File: config.mk
export PLATFORM = ihp-sg13g2
export DESIGN_NAME = spike_window_counter
export DESIGN_NICKNAME = d
export VERILOG_FILES = /design/src/rtl/snn_pkg.sv /design/src/rtl/sat_counter.sv /design/src/rtl/spike_window_counter.sv
export SDC_FILE = /design/constraint.sdc
export NUM_CORES = 1
export LEC_CHECK = 0
export BUFFER_PORTS_ARGS = -buffer_cell sg13g2_buf_2
export CORE_MARGIN = 25
export CORE_UTILIZATION = 60
export DETAILED_ROUTE_END_ITERATION = 16
export GPL_TIMING_DRIVEN = 0
export PLACE_DENSITY = 0.88
export SLEW_MARGIN = 30
export SYNTH_ARGS = -nofsm -noshare
export SYNTH_HDL_FRONTEND = slang
export SYNTH_HIERARCHICAL = 1
export SYNTH_SLANG_ARGS = --single-unit
File: constraint.sdc
create_clock -name clk -period 5.8 [get_ports clk]
set_input_delay 1.16 -clock clk [delete_from_list [all_inputs] [get_ports clk]]
set_output_delay 1.16 -clock clk [all_outputs]
set_load 0.005 [all_outputs]
File: src/rtl/snn_pkg.sv
// Shared state encoding and default widths for the spiking-neuron blocks.
package snn_pkg;

  typedef enum logic [1:0] {
    IDLE = 2'd0,
    RUN  = 2'd1,
    STOP = 2'd2
  } state_t;

  localparam int CNT_W_DEF = 8;
  localparam int WIN_W_DEF = 8;

endpackage

File: src/rtl/sat_counter.sv
// Saturating up-counter with sticky sat flag; 1-cycle update, never stalls.
// clr restarts the count and still honours an inc in the same cycle.
module sat_counter #(
  parameter int W = 8
) (
  input  logic         clk,
  input  logic         rst_n,
  input  logic         clr,
  input  logic         inc,
  output logic [W-1:0] cnt,
  output logic         sat
);

  localparam logic [W-1:0] MAX = '1;

  always_ff @(posedge clk or negedge rst_n) begin
    if (!rst_n) begin
      cnt <= '0;
      sat <= 1'b0;
    end else if (clr) begin
      cnt <= W'(inc);
      sat <= 1'b0;
    end else if (inc) begin
      // sat marks a spike that was lost because the count was already full
      if (cnt == MAX) sat <= 1'b1;
      else            cnt <= cnt + W'(1);
    end
  end

endmodule

File: src/rtl/spike_window_counter.sv
// Counts spikes over back-to-back windows; result valid 1 cycle after the last window cycle,
// held while out_ready is low (a newer result is dropped and overrun set). SPIKE_ISI_EN adds min ISI.
module spike_window_counter
  import snn_pkg::*;
#(
  parameter int CNT_W = CNT_W_DEF,
  parameter int WIN_W = WIN_W_DEF
) (
  input  logic             clk,
  input  logic             rst_n,
  input  logic             spike,
  input  logic             enable,
  input  logic [WIN_W-1:0] window_len,
  output logic [CNT_W-1:0] out_count,
  output logic             out_valid,
  input  logic             out_ready,
  output logic             out_sat,
  output logic             overrun,
  output logic [WIN_W-1:0] min_isi,
  output logic             busy
);

  state_t           state;
  logic [WIN_W-1:0] len_q;
  logic [WIN_W-1:0] cyc;
  logic             cap_q;

  logic             act;
  logic             first;
  logic             last;
  logic [WIN_W-1:0] idx;
  logic [WIN_W-1:0] len_eff;

  logic [CNT_W-1:0] cnt;
  logic             cnt_sat;
  logic             hs;
  logic             load;

  // The start cycle in IDLE is already window cycle 1, so it is handled like any RUN cycle.
  // len-1 wraps to all ones for window_len 0, giving a 2^WIN_W cycle window.
  always_comb begin
    act     = (state == IDLE) ? enable : 1'b1;
    idx     = (state == IDLE) ? '0 : cyc;
    first   = act && (idx == '0);
    len_eff = first ? window_len : len_q;
    last    = act && (idx == len_eff - WIN_W'(1));
  end

  sat_counter #(.W(CNT_W)) u_spike_cnt (
    .clk   (clk),
    .rst_n (rst_n),
    .clr   (first),
    .inc   (act && spike),
    .cnt   (cnt),
    .sat   (cnt_sat)
  );

  always_ff @(posedge clk or negedge rst_n) begin
    if (!rst_n) begin
      state <= IDLE;
      busy  <= 1'b0;
      len_q <= '0;
      cyc   <= '0;
      cap_q <= 1'b0;
    end else begin
      cap_q <= last;
      if (first) len_q <= window_len;
      if (act)   cyc   <= last ? '0 : idx + WIN_W'(1);
      case (state)
        IDLE: begin
          if (enable) begin
            state <= RUN;
            busy  <= 1'b1;
          end
        end
        RUN: begin
          if (last && !enable) begin
            state <= IDLE;
            busy  <= 1'b0;
          end else if (!last && !enable) begin
            state <= STOP;
          end
        end
        STOP: begin
          if (last) begin
            state <= enable ? RUN : IDLE;
            busy  <= enable;
          end
        end
        default: begin
          state <= IDLE;
          busy  <= 1'b0;
        end
      endcase
    end
  end

  assign hs   = out_valid && out_ready;
  assign load = cap_q && (!out_valid || hs);

  always_ff @(posedge clk or negedge rst_n) begin
    if (!rst_n) begin
      out_count <= '0;
      out_sat   <= 1'b0;
      out_valid <= 1'b0;
      overrun   <= 1'b0;
    end else begin
      if (load) begin
        out_count <= cnt;
        out_sat   <= cnt_sat;
        out_valid <= 1'b1;
      end else if (hs) begin
        out_valid <= 1'b0;
      end
      if (cap_q && out_valid && !out_ready) overrun <= 1'b1;
    end
  end

`ifdef SPIKE_ISI_EN
  logic [WIN_W-1:0] last_spk;
  logic [WIN_W-1:0] isi_min;
  logic [WIN_W-1:0] isi;
  logic             have_spk;

  assign isi = idx - last_spk;

  always_ff @(posedge clk or negedge rst_n) begin
    if (!rst_n) begin
      last_spk <= '0;
      isi_min  <= '1;
      have_spk <= 1'b0;
      min_isi  <= '0;
    end else begin
      if (first) begin
        have_spk <= spike;
        last_spk <= '0;
        isi_min  <= '1;
      end else if (act && spike) begin
        if (have_spk && (isi < isi_min)) isi_min <= isi;
        have_spk <= 1'b1;
        last_spk <= idx;
      end
      if (load) min_isi <= isi_min;
    end
  end
`else
  assign min_isi = '0;
`endif

endmodule

Word-level counts from Yosys, hierarchy flattened --
Index checks and enable logic that the tools add are counted.
Operators by class: muxes and demuxes 22, reduce and logical (&&, ||, !) cells 23, add/subtract/negate cells 3, eq/ne operators 9
Operators with widths (number):
- 8-bit two-way mux | 6
- 8-bit by 1-bit adder with 8-bit output (second input constant) | 2
- 1-bit two-way mux | 10
- 1-bit logical AND | 9
- 8-bit == test | 1
- 8-bit == test (second input constant) | 1
- 8-bit zero test | 1
- 2-bit two-way mux | 4
- 2-bit != test (second input constant) | 4
- 8-bit by 1-bit subtractor with 8-bit output (second input constant) | 1
- 2-bit case mux with 3 select lines | 1
- 3-bit AND reduction | 2
- 2-bit nonzero test | 3
- 1-bit zero test | 4
- 2-bit AND reduction | 2
- 3-bit != test (second input constant) | 1
- 1-bit case mux with 3 select lines | 1
- 2-bit by 1-bit == test with 1-bit output (second input constant) | 1
- 2-bit == test (second input constant) | 1
- 2-bit zero test | 1
- 1-bit logical OR | 1
Storage, ports and cells: output and inout port bits 20, bits in registers 40

Logic depth before layout (Yosys ltp) --
Gate-level depths: netlist of run 1.
word-level depth 13, depth in mapped cells 12, depth with buffers taken out 10

Modules after synthesis --
Netlist of run 1, hierarchy kept.
By module, submodules not included:
- spike_window_counter | cells each 233, area each 3643.2 µm², instances 1
- sat_counter | cells each 50, area each 863.7 µm², instances 1

Worst setup path before layout of run 1 --
Ideal clock, no wire load.
kind input port to flip-flop, from input window_len[1], to register busy, arrival time 2442 ps, required time 5662 ps, buffers on the path 2, setup slack 3221 ps, cell stages on the path 10, cells stage by stage or4_1 nor3_1 and3_1 o21ai_1 mux4_1 o21ai_1 nand4_1 buf_8 buf_16 a221oi_1
On the way: longest elaborated chain between the ends 7, elaborated cells on any way between the ends 8
Ends and longest elaborated chain:
- from (decl) | RTL line spike_window_counter.sv:13 | input logic [WIN_W-1:0] window_len,
- 8-bit two-way mux *
- 8-bit by 1-bit subtractor with 8-bit output * | RTL line spike_window_counter.sv:46 | last = act && (idx == len_eff - WIN_W'(1));
- 8-bit == test * | RTL line spike_window_counter.sv:46
- 1-bit logical AND * | RTL line spike_window_counter.sv:46
- 1-bit logical AND | RTL line spike_window_counter.sv:77 | if (last && !enable) begin
- 2-bit != test (no source line)
- 3-bit AND reduction (no source line) *
- to (signal assigned) | RTL line spike_window_counter.sv:87 | busy <= enable;
- to (decl) | RTL line spike_window_counter.sv:20 | output logic busy
Mark *: on every way between the ends. The rest lies on a longest branch, timed or not. A chain may end at the register's enable or synchronous reset.

Final worst setup path of run 1 --
from input enable, to register busy
On the way: longest elaborated chain between the ends 9, elaborated cells on any way between the ends 14
Ends and longest elaborated chain:
- from (decl) | RTL line spike_window_counter.sv:12 | input logic enable,
- 1-bit two-way mux * | RTL line spike_window_counter.sv:42 | act = (state == IDLE) ? enable : 1'b1;
- 1-bit logical AND * | RTL line spike_window_counter.sv:44 | first = act && (idx == '0);
- named net first | RTL line spike_window_counter.sv:29 | logic first;
- 8-bit two-way mux *
- named net len_eff[6] | RTL line spike_window_counter.sv:32 | logic [WIN_W-1:0] len_eff;
- 8-bit by 1-bit subtractor with 8-bit output * | RTL line spike_window_counter.sv:46
- 8-bit == test * | RTL line spike_window_counter.sv:46
- 1-bit logical AND * | RTL line spike_window_counter.sv:46
- 1-bit logical AND | RTL line spike_window_counter.sv:77
- 2-bit != test (no source line)
- 3-bit AND reduction (no source line) *
Mark *: on every way through the listed nets, which the timed path passes. The rest lies on a longest branch. The select of a mux whose other input is x is not followed.

==> results of run 1 <==
## sequential cells by signal, summed over array words and instances (netlist names)
register	flops
u_spike_cnt/cnt	8
len_q	8
out_sat	1
out_count	8
out_valid	1
overrun	1
state	2
u_spike_cnt/sat	1
busy	1
cap_q	1
cyc	8
## worst max-delay path by stage
stage | startpoint | end | slack, ns | depth (start not counted)
3_5_place_dp | enable | busy$_DFFE_PN0P_ | 2.67 | 13
2_1_floorplan | window_len[1] | busy$_DFFE_PN0P_ | 3.22 | 10
3_3_place_gp | enable | busy$_DFFE_PN0P_ | 2.99 | 11
4_1_cts | enable | busy$_DFFE_PN0P_ | 2.84 | 13
6_report | enable | busy$_DFFE_PN0P_ | 2.84 | 13
5_1_grt | enable | busy$_DFFE_PN0P_ | 2.71 | 13
## stage by stage
| stage | total power [uW] | instances | hold WS [ns] |
|---|---|---|---|
| after floorplan | 803 | 290 | 0.267 |
| after global placement | 885 | 314 | 0.273 |
| after detailed placement | 914 | 330 | 0.273 |
| final | 1040 | 339 | 0.281 |
| after CTS | 1030 | 339 | 0.285 |
| after global routing | 1100 | 339 | 0.294 |
## cell usage after synthesis, types with 2 or more instances
master / n
sg13g2_dfrbpq_1: 40
sg13g2_a21oi_1: 31
sg13g2_o21ai_1: 24
sg13g2_mux2_1: 19
sg13g2_nor2_1: 19
sg13g2_nand3_1: 16
sg13g2_inv_1: 14
sg13g2_buf_1: 13
sg13g2_nand2_1: 12
sg13g2_nand4_1: 12
sg13g2_nor3_1: 10
sg13g2_and3_1: 8
sg13g2_a221oi_1: 7
sg13g2_and2_1: 7
sg13g2_and4_1: 5
sg13g2_nand2b_1: 5
sg13g2_nor2b_1: 5
sg13g2_nor4_1: 5
sg13g2_a21o_1: 4
sg13g2_or4_1: 4
sg13g2_a22oi_1: 3
sg13g2_buf_2: 3
sg13g2_buf_8: 2
sg13g2_or2_1: 2
sg13g2_xnor2_1: 2
## worst min-delay path: cells and delay by family, from the launching register on
family | cells | cell delay, ns
AO/OA/AOI/OAI | 1 | 0.04
flip-flops | 1 | 0.18
buffers and inverters | 1 | 0.03
## logic make-up after synthesis
logic type,after synthesis
AND/OR/NAND/NOR,113
XOR/XNOR,2
buffers and inverters,36
multiplexers,21
AO/OA/AOI/OAI,70
other,1
flip-flops,40
## area by class of cell
cell class	instances	area [um2]	share of cell area, %
buffer	20	229	4.55
clock buffer	9	131	2.60
inverter	16	94.3	1.88
multi-input combinational	206	2220	44.1
sequential	40	1960	39.0
tie	8	58.1	1.16
timing repair buffer	40	334	6.65
## routing by layer
layer / part of all wire (%) / GRT usage [%] / vias up
Metal1: - / - / 1163
Metal3: 44 / 10.2 / 85
Metal4: 4.0 / 0.0757 / 3
Metal5: 0.14 / 0 / -
Metal2: 52 / 17.5 / 1041
## where the power goes
| part | switching (uW) | internal [uW] |
|---|---|---|
| Combinational | 216 | 179 |
| Sequential | 48.3 | 476 |
| Clock | 59.9 | 56.8 |
| Total | 324 | 712 |
==> impl_results.rst, run 1 <==
.. list-table::
   :header-rows: 1

   * - Metric
     - Value
   * - Number of global-route vias before repair
     - 2251
   * - Io pins
     - 33
   * - Total Metal4 wirelength after detailed routing
     - 346 um
   * - Most numerous cell on the critical path
     - sg13g2_buf_1
   * - Remaining number of nets flagged by the antenna check after routing
     - 0
   * - Nets
     - 354
   * - Worst flop-to-flop path endpoint
     - busy$_DFFE_PN0P_
   * - Reported max-cap violation count
     - 0
   * - Fraction of post-synthesis cell area in the top cell type by area
     - 43.5%
   * - Avg Synthesized Cell Area
     - 15.9 um2
   * - Total iterations of the first detailed-routing run
     - 4
   * - Number of instances in the synthesized netlist
     - 283
   * - Share of post-route cells with drive strength above 1
     - 13.3%
   * - Number of tap cells added at floorplan
     - 0
   * - Leading cell type in the layout, fill and taps excluded
     - sg13g2_dfrbpq_1
   * - Total CTS buffers
     - 9
   * - Core Footprint
     - 7150 um2
   * - Post-synth cell types
     - 36
   * - Number of buffers inserted by post-CTS setup repair
     - 0
   * - Number of filler cells placed in the layout
     - 359
   * - Routed via count
     - 2292
   * - Antenna violations before repair
     - 0
   * - Global placement routability congestion
     - 0.477
   * - Cells on Worst Hold Path
     - 2
   * - WS Path Type
     - in2reg
   * - Share of the core filled with cells in the final layout
     - 70.3%
   * - Largest delay share family, worst path
     - buffers and inverters
   * - Number of standard-cell rows in the floorplan
     - 22
   * - Cells along the critical path
     - buf_2 -> mux2_1 -> nand2_2 -> buf_1 -> inv_4 -> mux2_2 -> mux4_1 -> o21ai_1 -> nand4_1 -> buf_8 -> buf_16 -> buf_1 -> a221oi_1
   * - Clk sinks
     - 40
   * - Required time of the critical path
     - 5.88 ns
   * - Starting Density
     - 63.1%
   * - Number of inserted diodes
     - 0
   * - Gr ovfl total
     - 0
   * - Minimum clock period after layout
     - 2.96 ns
   * - Worst-case hold path end point
     - overrun$_DFFE_PN0P_
   * - RSZ-0062 raised after global routing
     - no
   * - Crit path capture type
     - register
   * - Buf/Inv on CP
     - 6
   * - Reported leakage power
     - 0.157 uW
   * - Buffer type at the clock tree root
     - sg13g2_buf_4
   * - Post-synthesis share of cell area spent on and, or, nand and nor gates
     - 24.1%
   * - Die outline width
     - 137 um
   * - Clock tree buffer depth
     - 2
   * - Prevailing post-synth register cell
     - sg13g2_dfrbpq_1
   * - Total wirelength of the detailed-routed design
     - 8680 um
   * - Wire length of the first global-routing pass
     - 14100 um
   * - Metal2 routed wirelength after detailed routing
     - 4530 um
   * - Worst Path Arrival
     - 3.03 ns
   * - Y dimension of the die
     - 137 um
   * - Multiplexer fraction of the synthesized cell area
     - 8.94%
   * - Commonest cells after routing, fill and taps aside
     - 40 x sg13g2_dfrbpq_1, 31 x sg13g2_a21oi_1, 29 x sg13g2_buf_1, 27 x sg13g2_buf_2, 24 x sg13g2_o21ai_1
   * - Worst min-delay path class
     - reg2reg
   * - Final worst clock skew
     - 0.00704 ns
   * - Clock transition at path regs
     - 0.04 ns
   * - Metal3 wire length
     - 3790 um
   * - Setup total negative slack
     - 0 ns
   * - Reg2Reg Depth
     - 13
   * - Post-layout instance area
     - 5020 um2
   * - Least-Margin Pin Slew
     - 0.342 ns
   * - Highest Clock Rate
     - 338 MHz
   * - Overall die area
     - 18700 um2
   * - Slew margin rel.
     - 86.4%
   * - CP Max Fanout
     - 8
   * - Count of final hold-check violations
     - 0
   * - Dominant combinational cell family by area after synthesis
     - simple AND/OR/NAND/NOR gates
   * - Worst-case setup margin in the final layout
     - 2.84 ns
   * - Number of synthesis warnings
     - 4
   * - Vias per Instance
     - 6.76
   * - Detailed placement HPWL
     - 6660 um
   * - Share of the clock period used by the worst path after layout
     - 51.0%
   * - Final setup viols
     - 0
   * - Startpoint of the lowest-slack register-to-register path
     - cyc[7]$_DFFE_PN0P_
   * - Sequential cell area fraction in the yosys report
     - 43.5%
   * - Worst vdd ir
     - 1700 uV
   * - Port buffer count
     - 24
   * - Gates resized, CTS repair
     - 0
   * - Top post-synthesis cells by area
     - sg13g2_dfrbpq_1 43%, sg13g2_mux2_1 7.6%, sg13g2_a21oi_1 6.2%
   * - Violation count after the first detailed-routing iteration
     - 228
   * - Count of unresolved DRC violations after routing
     - 0
   * - Cell area after technology mapping
     - 4510 um2
   * - Routed wire length per instance
     - 25.6 um
   * - Number of synthesized register bits
     - 40
   * - Library cell contributing the largest single delay on the critical path
     - sg13g2_mux4_1
   * - XOR/XNOR share of the synthesized area
     - 0.644%
   * - Clock tree from TritonCTS
     - done
   * - CP max stage delay
     - 0.23 ns
   * - Top cell type by total area after synthesis
     - sg13g2_dfrbpq_1
   * - Pins over their slew limit
     - 0
   * - Pins over their fanout limit
     - 0
   * - Layout overhead on the synthesized area
     - 11.4%
   * - Overall Global Routing Usage
     - 6.73%
   * - Insertion delay of the later-clocked pin in the worst-skew pair
     - 0.22 ns
   * - Kind of start point of the critical path
     - input port
   * - # H-tree levels
     - 3
   * - Compound-gate portion of the synthesized area
     - 15.5%
   * - Launch instance of the worst min-delay path
     - overrun$_DFFE_PN0P_
   * - Largest net degree at the start of global routing
     - 9
   * - Areal power density over the cells
     - 206 nW/um2
   * - Dpl cell area
     - 4890 um2
   * - Worst reg-to-reg setup slack
     - 3.32 ns
   * - Worst setup slack before clock tree synthesis
     - 2.67 ns
   * - Hold buffers post-CTS
     - 0
   * - Result of the run
     - complete, no violations
Power figures use the tool's default switching activity.
==> inputs of run 2 (changes only) <==
--- a/config.mk
+++ b/config.mk
@@ -7,10 +7,10 @@
 export LEC_CHECK = 0
 export BUFFER_PORTS_ARGS = -buffer_cell sg13g2_buf_2
 export CORE_MARGIN = 25
-export CORE_UTILIZATION = 60
+export CORE_UTILIZATION = 53
 export DETAILED_ROUTE_END_ITERATION = 16
 export GPL_TIMING_DRIVEN = 0
-export PLACE_DENSITY = 0.88
+export PLACE_DENSITY = 0.82
 export SLEW_MARGIN = 30
 export SYNTH_ARGS = -nofsm -noshare
 export SYNTH_HDL_FRONTEND = slang
==> constraint.sdc (replaced) <==
create_clock -name clk -period 2.6 [get_ports clk]
set_input_delay 0.52 -clock clk [delete_from_list [all_inputs] [get_ports clk]]
set_output_delay 0.52 -clock clk [all_outputs]
set_load 0.005 [all_outputs]
==> run 2 against run 1 <==
Hold slack improved by 0.0053 ns; critical path depth is the same; clock power grew 120%; global-route usage decreased by 0.69 points; clock skew barely moved; worst setup slack got worse by 2.6 ns; clock-buffer cell count unchanged; final cell count rose by 0.29%; flip-flop and latch count stayed put; sequential power is 120% higher; sequential share of layout area fell by 0.056 points.
==> impl_results.rst, run 2 (synthesized netlist as in run 1, its figures left out) <==
.. list-table::
   :header-rows: 1

   * - Metric
     - Value
   * - Result of the run
     - complete, no violations
   * - Routed wire length per instance
     - 25.3 um (-1.3%)
   * - Starting Density
     - 54.2% (-8.9 points)
   * - Pins over their fanout limit
     - 0 (unchanged)
   * - Kind of start point of the critical path
     - register
   * - Leading cell type in the layout, fill and taps excluded
     - sg13g2_dfrbpq_1
   * - Final setup viols
     - 0 (unchanged)
   * - Layout overhead on the synthesized area
     - 11.6%
   * - Worst vdd ir
     - 5330 uV (+210%)
   * - Total iterations of the first detailed-routing run
     - 4 (unchanged)
   * - Global placement routability congestion
     - 0.504 (+5.6%)
   * - Port buffer count
     - 24 (unchanged)
   * - Overall Global Routing Usage
     - 6.04% (-0.69 points)
   * - Y dimension of the die
     - 142 um (+4.1%)
   * - Total CTS buffers
     - 9 (unchanged)
   * - Hold buffers post-CTS
     - 0 (unchanged)
   * - Antenna violations before repair
     - 0 (unchanged)
   * - Required time of the critical path
     - 2.69 ns (-3.19 ns)
   * - Portion of total power attributed to combinational logic
     - 38.1% (about the same)
   * - Total Metal4 wirelength after detailed routing
     - 297 um (-14%)
   * - Setup total negative slack
     - 0 ns (unchanged)
   * - Number of buffers inserted by post-CTS setup repair
     - 0 (unchanged)
   * - Topmost layer with routed signal wires
     - Metal4
   * - Slew margin rel.
     - 86.1% (-0.25 points)
   * - Highest Clock Rate
     - 421 MHz
   * - Gr ovfl total
     - 0 (unchanged)
   * - Routed via count
     - 2259 (-1.4%)
   * - WS Path Type
     - reg2reg
   * - Cell total after placement
     - 331 (+0.30%)
   * - Clock tree from TritonCTS
     - done
   * - Count of unresolved DRC violations after routing
     - 0 (unchanged)
   * - Reported max-cap violation count
     - 0 (unchanged)
   * - Switching Power
     - 719 uW (+120%)
   * - Metal2 routed wirelength after detailed routing
     - 4370 um (-3.6%)
   * - # H-tree levels
     - 3 (unchanged)
   * - Worst Path Arrival
     - 2.47 ns (-0.56 ns)
   * - Clk sinks
     - 40 (unchanged)
   * - Reported leakage power
     - 0.226 uW (+44%)
   * - Metal3 wire length
     - 3930 um (+3.7%)
   * - Register share of total power
     - 50.5% (about the same)
   * - Total wirelength of the detailed-routed design
     - 8600 um (-0.99%)
   * - Die outline width
     - 142 um (+4.1%)
   * - Buffer type at the clock tree root
     - sg13g2_buf_4
   * - Number of global-route vias before repair
     - 2314 (+2.8%)
   * - Number of inserted diodes
     - 0 (unchanged)
   * - Minimum clock period after layout
     - 2.38 ns
   * - Fraction of power spent switching nets
     - 31.2% (-0.094 points)
   * - Commonest cells after routing, fill and taps aside
     - 40 x sg13g2_dfrbpq_1, 31 x sg13g2_a21oi_1, 30 x sg13g2_buf_1, 27 x sg13g2_buf_2, 24 x sg13g2_o21ai_1
   * - Pins over their slew limit
     - 0 (unchanged)
   * - Number of tap cells added at floorplan
     - 0 (unchanged)
   * - RSZ-0062 raised after global routing
     - no
   * - Share of the clock period used by the worst path after layout
     - 91.4%
   * - Areal power density over the cells
     - 459 nW/um2 (+120%)
   * - Io pins
     - 33 (unchanged)
   * - Share of post-route cells with drive strength above 1
     - 13.2% (-0.039 points)
   * - Clock tree buffer depth
     - 2 (unchanged)
   * - Remaining number of nets flagged by the antenna check after routing
     - 0 (unchanged)
   * - Violation count after the first detailed-routing iteration
     - 147 (-36%)
   * - Core Footprint
     - 8320 um2 (+16%)
   * - Int Pwr
     - 1590 uW (+120%)
   * - CP Max Fanout
     - 8 (unchanged)
   * - Gates resized, CTS repair
     - 0 (unchanged)
   * - Detailed placement HPWL
     - 6710 um (+0.73%)
   * - Worst min-delay path class
     - reg2reg
   * - Clock transition at path regs
     - 0.04 ns (about the same)
   * - Largest net degree at the start of global routing
     - 9 (unchanged)
   * - Wire length of the first global-routing pass
     - 13900 um (-1.4%)
   * - Overall die area
     - 20200 um2 (+8.3%)
   * - Nets
     - 355 (+0.28%)
   * - Least-Margin Pin Slew
     - 0.348 ns (+0.00639 ns)
   * - Count of final hold-check violations
     - 0 (unchanged)
   * - Number of standard-cell rows in the floorplan
     - 24 (+9.1%)
   * - Crit path capture type
     - register
   * - Final worst clock skew
     - 0.00670 ns (-0.000335 ns)
   * - Vias per Instance
     - 6.64 (-1.7%)
   * - Non-Filler Instances
     - 340 (+0.29%)
   * - Part of the total power dissipated in the clock network
     - 11.3% (about the same)
   * - Insertion delay of the later-clocked pin in the worst-skew pair
     - 0.23 ns (about the same)
==> run 2: cell count changes in the layout (fill, tap and decap cells not counted), sizes merged <==
| cell | previous run | this run |
|---|---|---|
| buf | 69 | 70 |
==> run 2: final timing paths <==
path / startpoint / endpoint / slack, ns / cells past startpoint
worst max-delay path: cyc[7]$_DFFE_PN0P_ / busy$_DFFE_PN0P_ / 0.22 / 13
worst min-delay path: overrun$_DFFE_PN0P_ / overrun$_DFFE_PN0P_ / 0.29 / 2
worst max register to register: cyc[7]$_DFFE_PN0P_ / busy$_DFFE_PN0P_ / 0.22 / 13
worst min register to register: overrun$_DFFE_PN0P_ / overrun$_DFFE_PN0P_ / 0.29 / 2
max in group asynchronous: rst_n / out_sat$_DFFE_PN0P_ / 1.71 / 3
min in group asynchronous: rst_n / len_q[1]$_DFF_PN0_ / 0.63 / 2
==> run 2: critical path, stage by stage, from the launching register on <==
cell and delay (ns):
sg13g2_dfrbpq_1 0.22, sg13g2_or4_1 0.23, sg13g2_o21ai_1 0.23, sg13g2_nand2_2 0.11, sg13g2_buf_1 0.21, sg13g2_inv_4 0.10, sg13g2_mux2_2 0.22, sg13g2_mux4_1 0.18
sg13g2_o21ai_1 0.05, sg13g2_nand4_1 0.18, sg13g2_buf_8 0.14, sg13g2_buf_16 0.08, sg13g2_buf_1 0.14, sg13g2_a221oi_1 0.15
==> run 2: layer usage <==
metal / vias up / GRT usage (%)
Metal5: - / 0
Metal4: 0 / 0
Metal3: 62 / 9.71
Metal2: 1032 / 15.1
Metal1: 1165 / -
==> run 2: cell type report <==
| class | instances | area, um2 |
|---|---|---|
| inverters | 16 | 94.3 |
| repair buffers | 41 | 341 |
| flip-flops and latches | 40 | 1960 |
| fillers | 460 | 3290 |
| plain buffers | 20 | 229 |
| multi-input cells | 206 | 2220 |
| tie cells | 8 | 58.1 |
| clock buffers | 9 | 131 |
==> run 2: power groups by stage <==
stage               Sequential (uW)  Clock [uW]  Combinational [uW]
finish                         1170         262                 880
global route                   1190         293                 976
CTS                            1170         266                 876
detailed placement             1180           0                 870
global placement               1170           0                 809
floorplan                      1150           0                 644
==> run 2: stage by stage <==
| step | power, uW | util [%] | area, um2 | hold slack, ns | worst slack (ns) |
|---|---|---|---|---|---|
| floorplan | 1790 | - | 4560 | 0.267 | 0.661 |
| global placement | 1980 | 57.4 | 4780 | 0.269 | 0.387 |
| detailed placement | 2050 | 58.9 | 4900 | 0.279 | 0.0901 |
| CTS | 2310 | 60.5 | 5030 | 0.291 | 0.219 |
| global route | 2460 | 60.5 | 5030 | 0.311 | 0.0133 |
| finish | 2310 | 60.5 | 5030 | 0.287 | 0.223 |
==> inputs of run 3 (changes only) <==
--- a/config.mk
+++ b/config.mk
@@ -7,10 +7,11 @@
 export LEC_CHECK = 0
 export BUFFER_PORTS_ARGS = -buffer_cell sg13g2_buf_2
 export CORE_MARGIN = 25
-export CORE_UTILIZATION = 53
+export CORE_UTILIZATION = 60
 export DETAILED_ROUTE_END_ITERATION = 16
 export GPL_TIMING_DRIVEN = 0
-export PLACE_DENSITY = 0.82
+export PLACE_DENSITY = 0.88
+export SETUP_SLACK_MARGIN = 0.4
 export SLEW_MARGIN = 30
 export SYNTH_ARGS = -nofsm -noshare
 export SYNTH_HDL_FRONTEND = slang
==> constraint.sdc (replaced) <==
create_clock -name clk -period 3 [get_ports clk]
set_input_delay 0.6 -clock clk [delete_from_list [all_inputs] [get_ports clk]]
set_output_delay 0.6 -clock clk [all_outputs]
set_load 0.005 [all_outputs]
==> run 3 against run 2 <==
Via count grew 2.4%; sequential power shrank 14%; die area shrank 7.6%; non-clock buffer count grew 1; clock skew grew 0.00052 ns; sequential share of layout area shrank 0.098 points; first-iteration DRC count grew 48%; critical path depth is the same; wire length grew 2.3%; critical endpoint unchanged; largest cell class unchanged.
==> impl_results.rst, run 3 (synthesized netlist as in run 1, its figures left out) <==
.. list-table::
   :header-rows: 1

   * - Metric
     - Value
   * - Remaining number of nets flagged by the antenna check after routing
     - 0 (unchanged)
   * - Areal power density over the cells
     - 400 nW/um2 (-13%)
   * - # H-tree levels
     - 3 (unchanged)
   * - Count of final hold-check violations
     - 0 (unchanged)
   * - Nets
     - 356 (+0.28%)
   * - Insertion delay of the later-clocked pin in the worst-skew pair
     - 0.22 ns (about the same)
   * - Minimum clock period after layout
     - 2.39 ns
   * - Total iterations of the first detailed-routing run
     - 4 (unchanged)
   * - Pins over their slew limit
     - 0 (unchanged)
   * - Leading cell type in the layout, fill and taps excluded
     - sg13g2_dfrbpq_1
   * - Metal2 routed wirelength after detailed routing
     - 4540 um (+3.9%)
   * - Starting Density
     - 63.1% (+8.9 points)
   * - Reported max-cap violation count
     - 0 (unchanged)
   * - Y dimension of the die
     - 137 um (-3.9%)
   * - Antenna violations before repair
     - 0 (unchanged)
   * - Routed via count
     - 2314 (+2.4%)
   * - Routed wire length per instance
     - 25.8 um (+2.0%)
   * - Reported leakage power
     - 0.156 uW (-31%)
   * - Total wirelength of the detailed-routed design
     - 8800 um (+2.3%)
   * - Worst vdd ir
     - 3440 uV (-35%)
   * - Number of global-route vias before repair
     - 2251 (-2.7%)
   * - Layout overhead on the synthesized area
     - 11.9%
   * - Pins over their fanout limit
     - 0 (unchanged)
   * - Number of inserted diodes
     - 0 (unchanged)
   * - Cell total after placement
     - 330 (-0.30%)
   * - Library cell contributing the largest single delay on the critical path
     - sg13g2_mux4_1
   * - Worst Path Arrival
     - 2.47 ns (about the same)
   * - Wire length of the first global-routing pass
     - 14100 um (+1.4%)
   * - Crit path capture type
     - register
   * - Gr ovfl total
     - 0 (unchanged)
   * - Final worst clock skew
     - 0.00722 ns (+0.000518 ns)
   * - RSZ-0062 raised after global routing
     - no
   * - Most numerous cell on the critical path
     - sg13g2_buf_1
   * - Clock tree buffer depth
     - 2 (unchanged)
   * - CP Max Fanout
     - 8 (unchanged)
   * - WS Path Type
     - in2reg
   * - Detailed placement HPWL
     - 6660 um (-0.73%)
   * - Cells along the critical path
     - buf_2 -> mux2_1 -> nand2_2 -> buf_1 -> inv_4 -> mux2_2 -> mux4_1 -> o21ai_1 -> nand4_1 -> buf_8 -> buf_16 -> buf_1 -> a221oi_1
   * - Setup total negative slack
     - 0 ns (unchanged)
   * - Global placement routability congestion
     - 0.477 (-5.3%)
   * - Overall Global Routing Usage
     - 6.73% (+0.69 points)
   * - Clk sinks
     - 40 (unchanged)
   * - Non-Filler Instances
     - 341 (+0.29%)
   * - Io pins
     - 33 (unchanged)
   * - Slew margin rel.
     - 85.9% (-0.25 points)
   * - Total Metal4 wirelength after detailed routing
     - 419 um (+41%)
   * - Die outline width
     - 137 um (-3.9%)
   * - Final setup viols
     - 0 (unchanged)
   * - Share of the clock period used by the worst path after layout
     - 79.8%
   * - CP max stage delay
     - 0.23 ns (about the same)
   * - Highest Clock Rate
     - 418 MHz
   * - Metal3 wire length
     - 3830 um (-2.6%)
   * - Number of filler cells placed in the layout
     - 356 (-23%)
   * - Vias per Instance
     - 6.79 (+2.1%)
   * - Worst reg-to-reg setup slack
     - 0.62 ns (+0.40 ns)
   * - Violation count after the first detailed-routing iteration
     - 218 (+48%)
   * - Core Footprint
     - 7150 um2 (-14%)
   * - Port buffer count
     - 24 (unchanged)
   * - Clock tree from TritonCTS
     - done
   * - Total CTS buffers
     - 9 (unchanged)
   * - Required time of the critical path
     - 3.08 ns (+0.39 ns)
   * - Worst-case hold slack
     - 0.281 ns (-0.00532 ns)
   * - Number of tap cells added at floorplan
     - 0 (unchanged)
   * - Least-Margin Pin Slew
     - 0.355 ns (+0.00617 ns)
   * - Hold buffers post-CTS
     - 0 (unchanged)
   * - Worst min-delay path class
     - reg2reg
   * - Largest net degree at the start of global routing
     - 9 (unchanged)
   * - Commonest cells after routing, fill and taps aside
     - 40 x sg13g2_dfrbpq_1, 31 x sg13g2_a21oi_1, 30 x sg13g2_buf_1, 28 x sg13g2_buf_2, 24 x sg13g2_o21ai_1
   * - Buffer type at the clock tree root
     - sg13g2_buf_4
   * - Result of the run
     - complete, no violations
   * - Number of standard-cell rows in the floorplan
     - 22 (-8.3%)
   * - Clock transition at path regs
     - 0.04 ns (about the same)
   * - Count of unresolved DRC violations after routing
     - 0 (unchanged)
   * - Kind of start point of the critical path
     - input port
   * - Overall die area
     - 18700 um2 (-7.6%)
   * - Share of post-route cells with drive strength above 1
     - 13.8% (+0.55 points)
[run 3: cell count changes in the layout (fill, tap and decap cells not counted), sizes merged]
cell  before  now
buf       70   71
[run 3: routing by layer]
layer   GRT usage (%)  share of wire, %  up-vias
Metal5              0             0.057        -
Metal3           10.2                44      105
Metal1              -                 -     1168
Metal4         0.0757               4.8        2
Metal2           17.5                52     1039
[run 3: cell type report]
type / instances / area [um2] / share of cell area (%)
timing repair buffer: 42 / 350 / 6.94
clock buffer: 9 / 131 / 2.59
sequential: 40 / 1960 / 38.9
inverter: 16 / 94.3 / 1.87
multi-input combinational: 206 / 2220 / 44.0
tie: 8 / 58.1 / 1.15
buffer: 20 / 229 / 4.53
[run 3: path summary, 6_finish.rpt]
kind / start / endpoint / cells past startpoint
setup reg to reg: cyc[0]$_DFFE_PN0P_ / busy$_DFFE_PN0P_ / 13
setup / recovery: enable / busy$_DFFE_PN0P_ / 13
min in group asynchronous: rst_n / u_spike_cnt/cnt[1]$_DFFE_PN0P_ / 2
hold / removal: overrun$_DFFE_PN0P_ / overrun$_DFFE_PN0P_ / 2
max in group asynchronous: rst_n / len_q[6]$_DFF_PN0_ / 3
hold reg to reg: overrun$_DFFE_PN0P_ / overrun$_DFFE_PN0P_ / 2
[run 3: worst max-delay path: cells and delay by family]
kind,cells,cell delay (ns)
AOI/OAI and AO/OA,2,0.21
buffers and inverters,6,0.75
muxes,3,0.62
and+or+nand+nor,2,0.28
[run 3: power breakdown]
| group | switching, uW | internal, uW | total, uW |
|---|---|---|---|
| Clock | 116 | 110 | 226 |
| Sequential | 94.0 | 920 | 1010 |
| Combinational | 421 | 354 | 775 |
| Total | 631 | 1380 | 2020 |
[run 3: stage by stage]
step	power (uW)	utilization, %	setup slack [ns]	instance area, um2
final	2020	70.6	0.607	5040
after floorplan	1550	-	0.981	4560
after detailed placement	1770	68.5	0.432	4890
after global placement	1710	66.8	0.754	4780
after CTS	2000	70.3	0.515	5020
after global routing	2140	70.6	0.439	5040
[run 3: what timing repair did]
action / in CTS / in global routing
setup buffers: 0 / 2
resized for setup: 0 / 1
endpoints found under the setup margin: 0 / 2
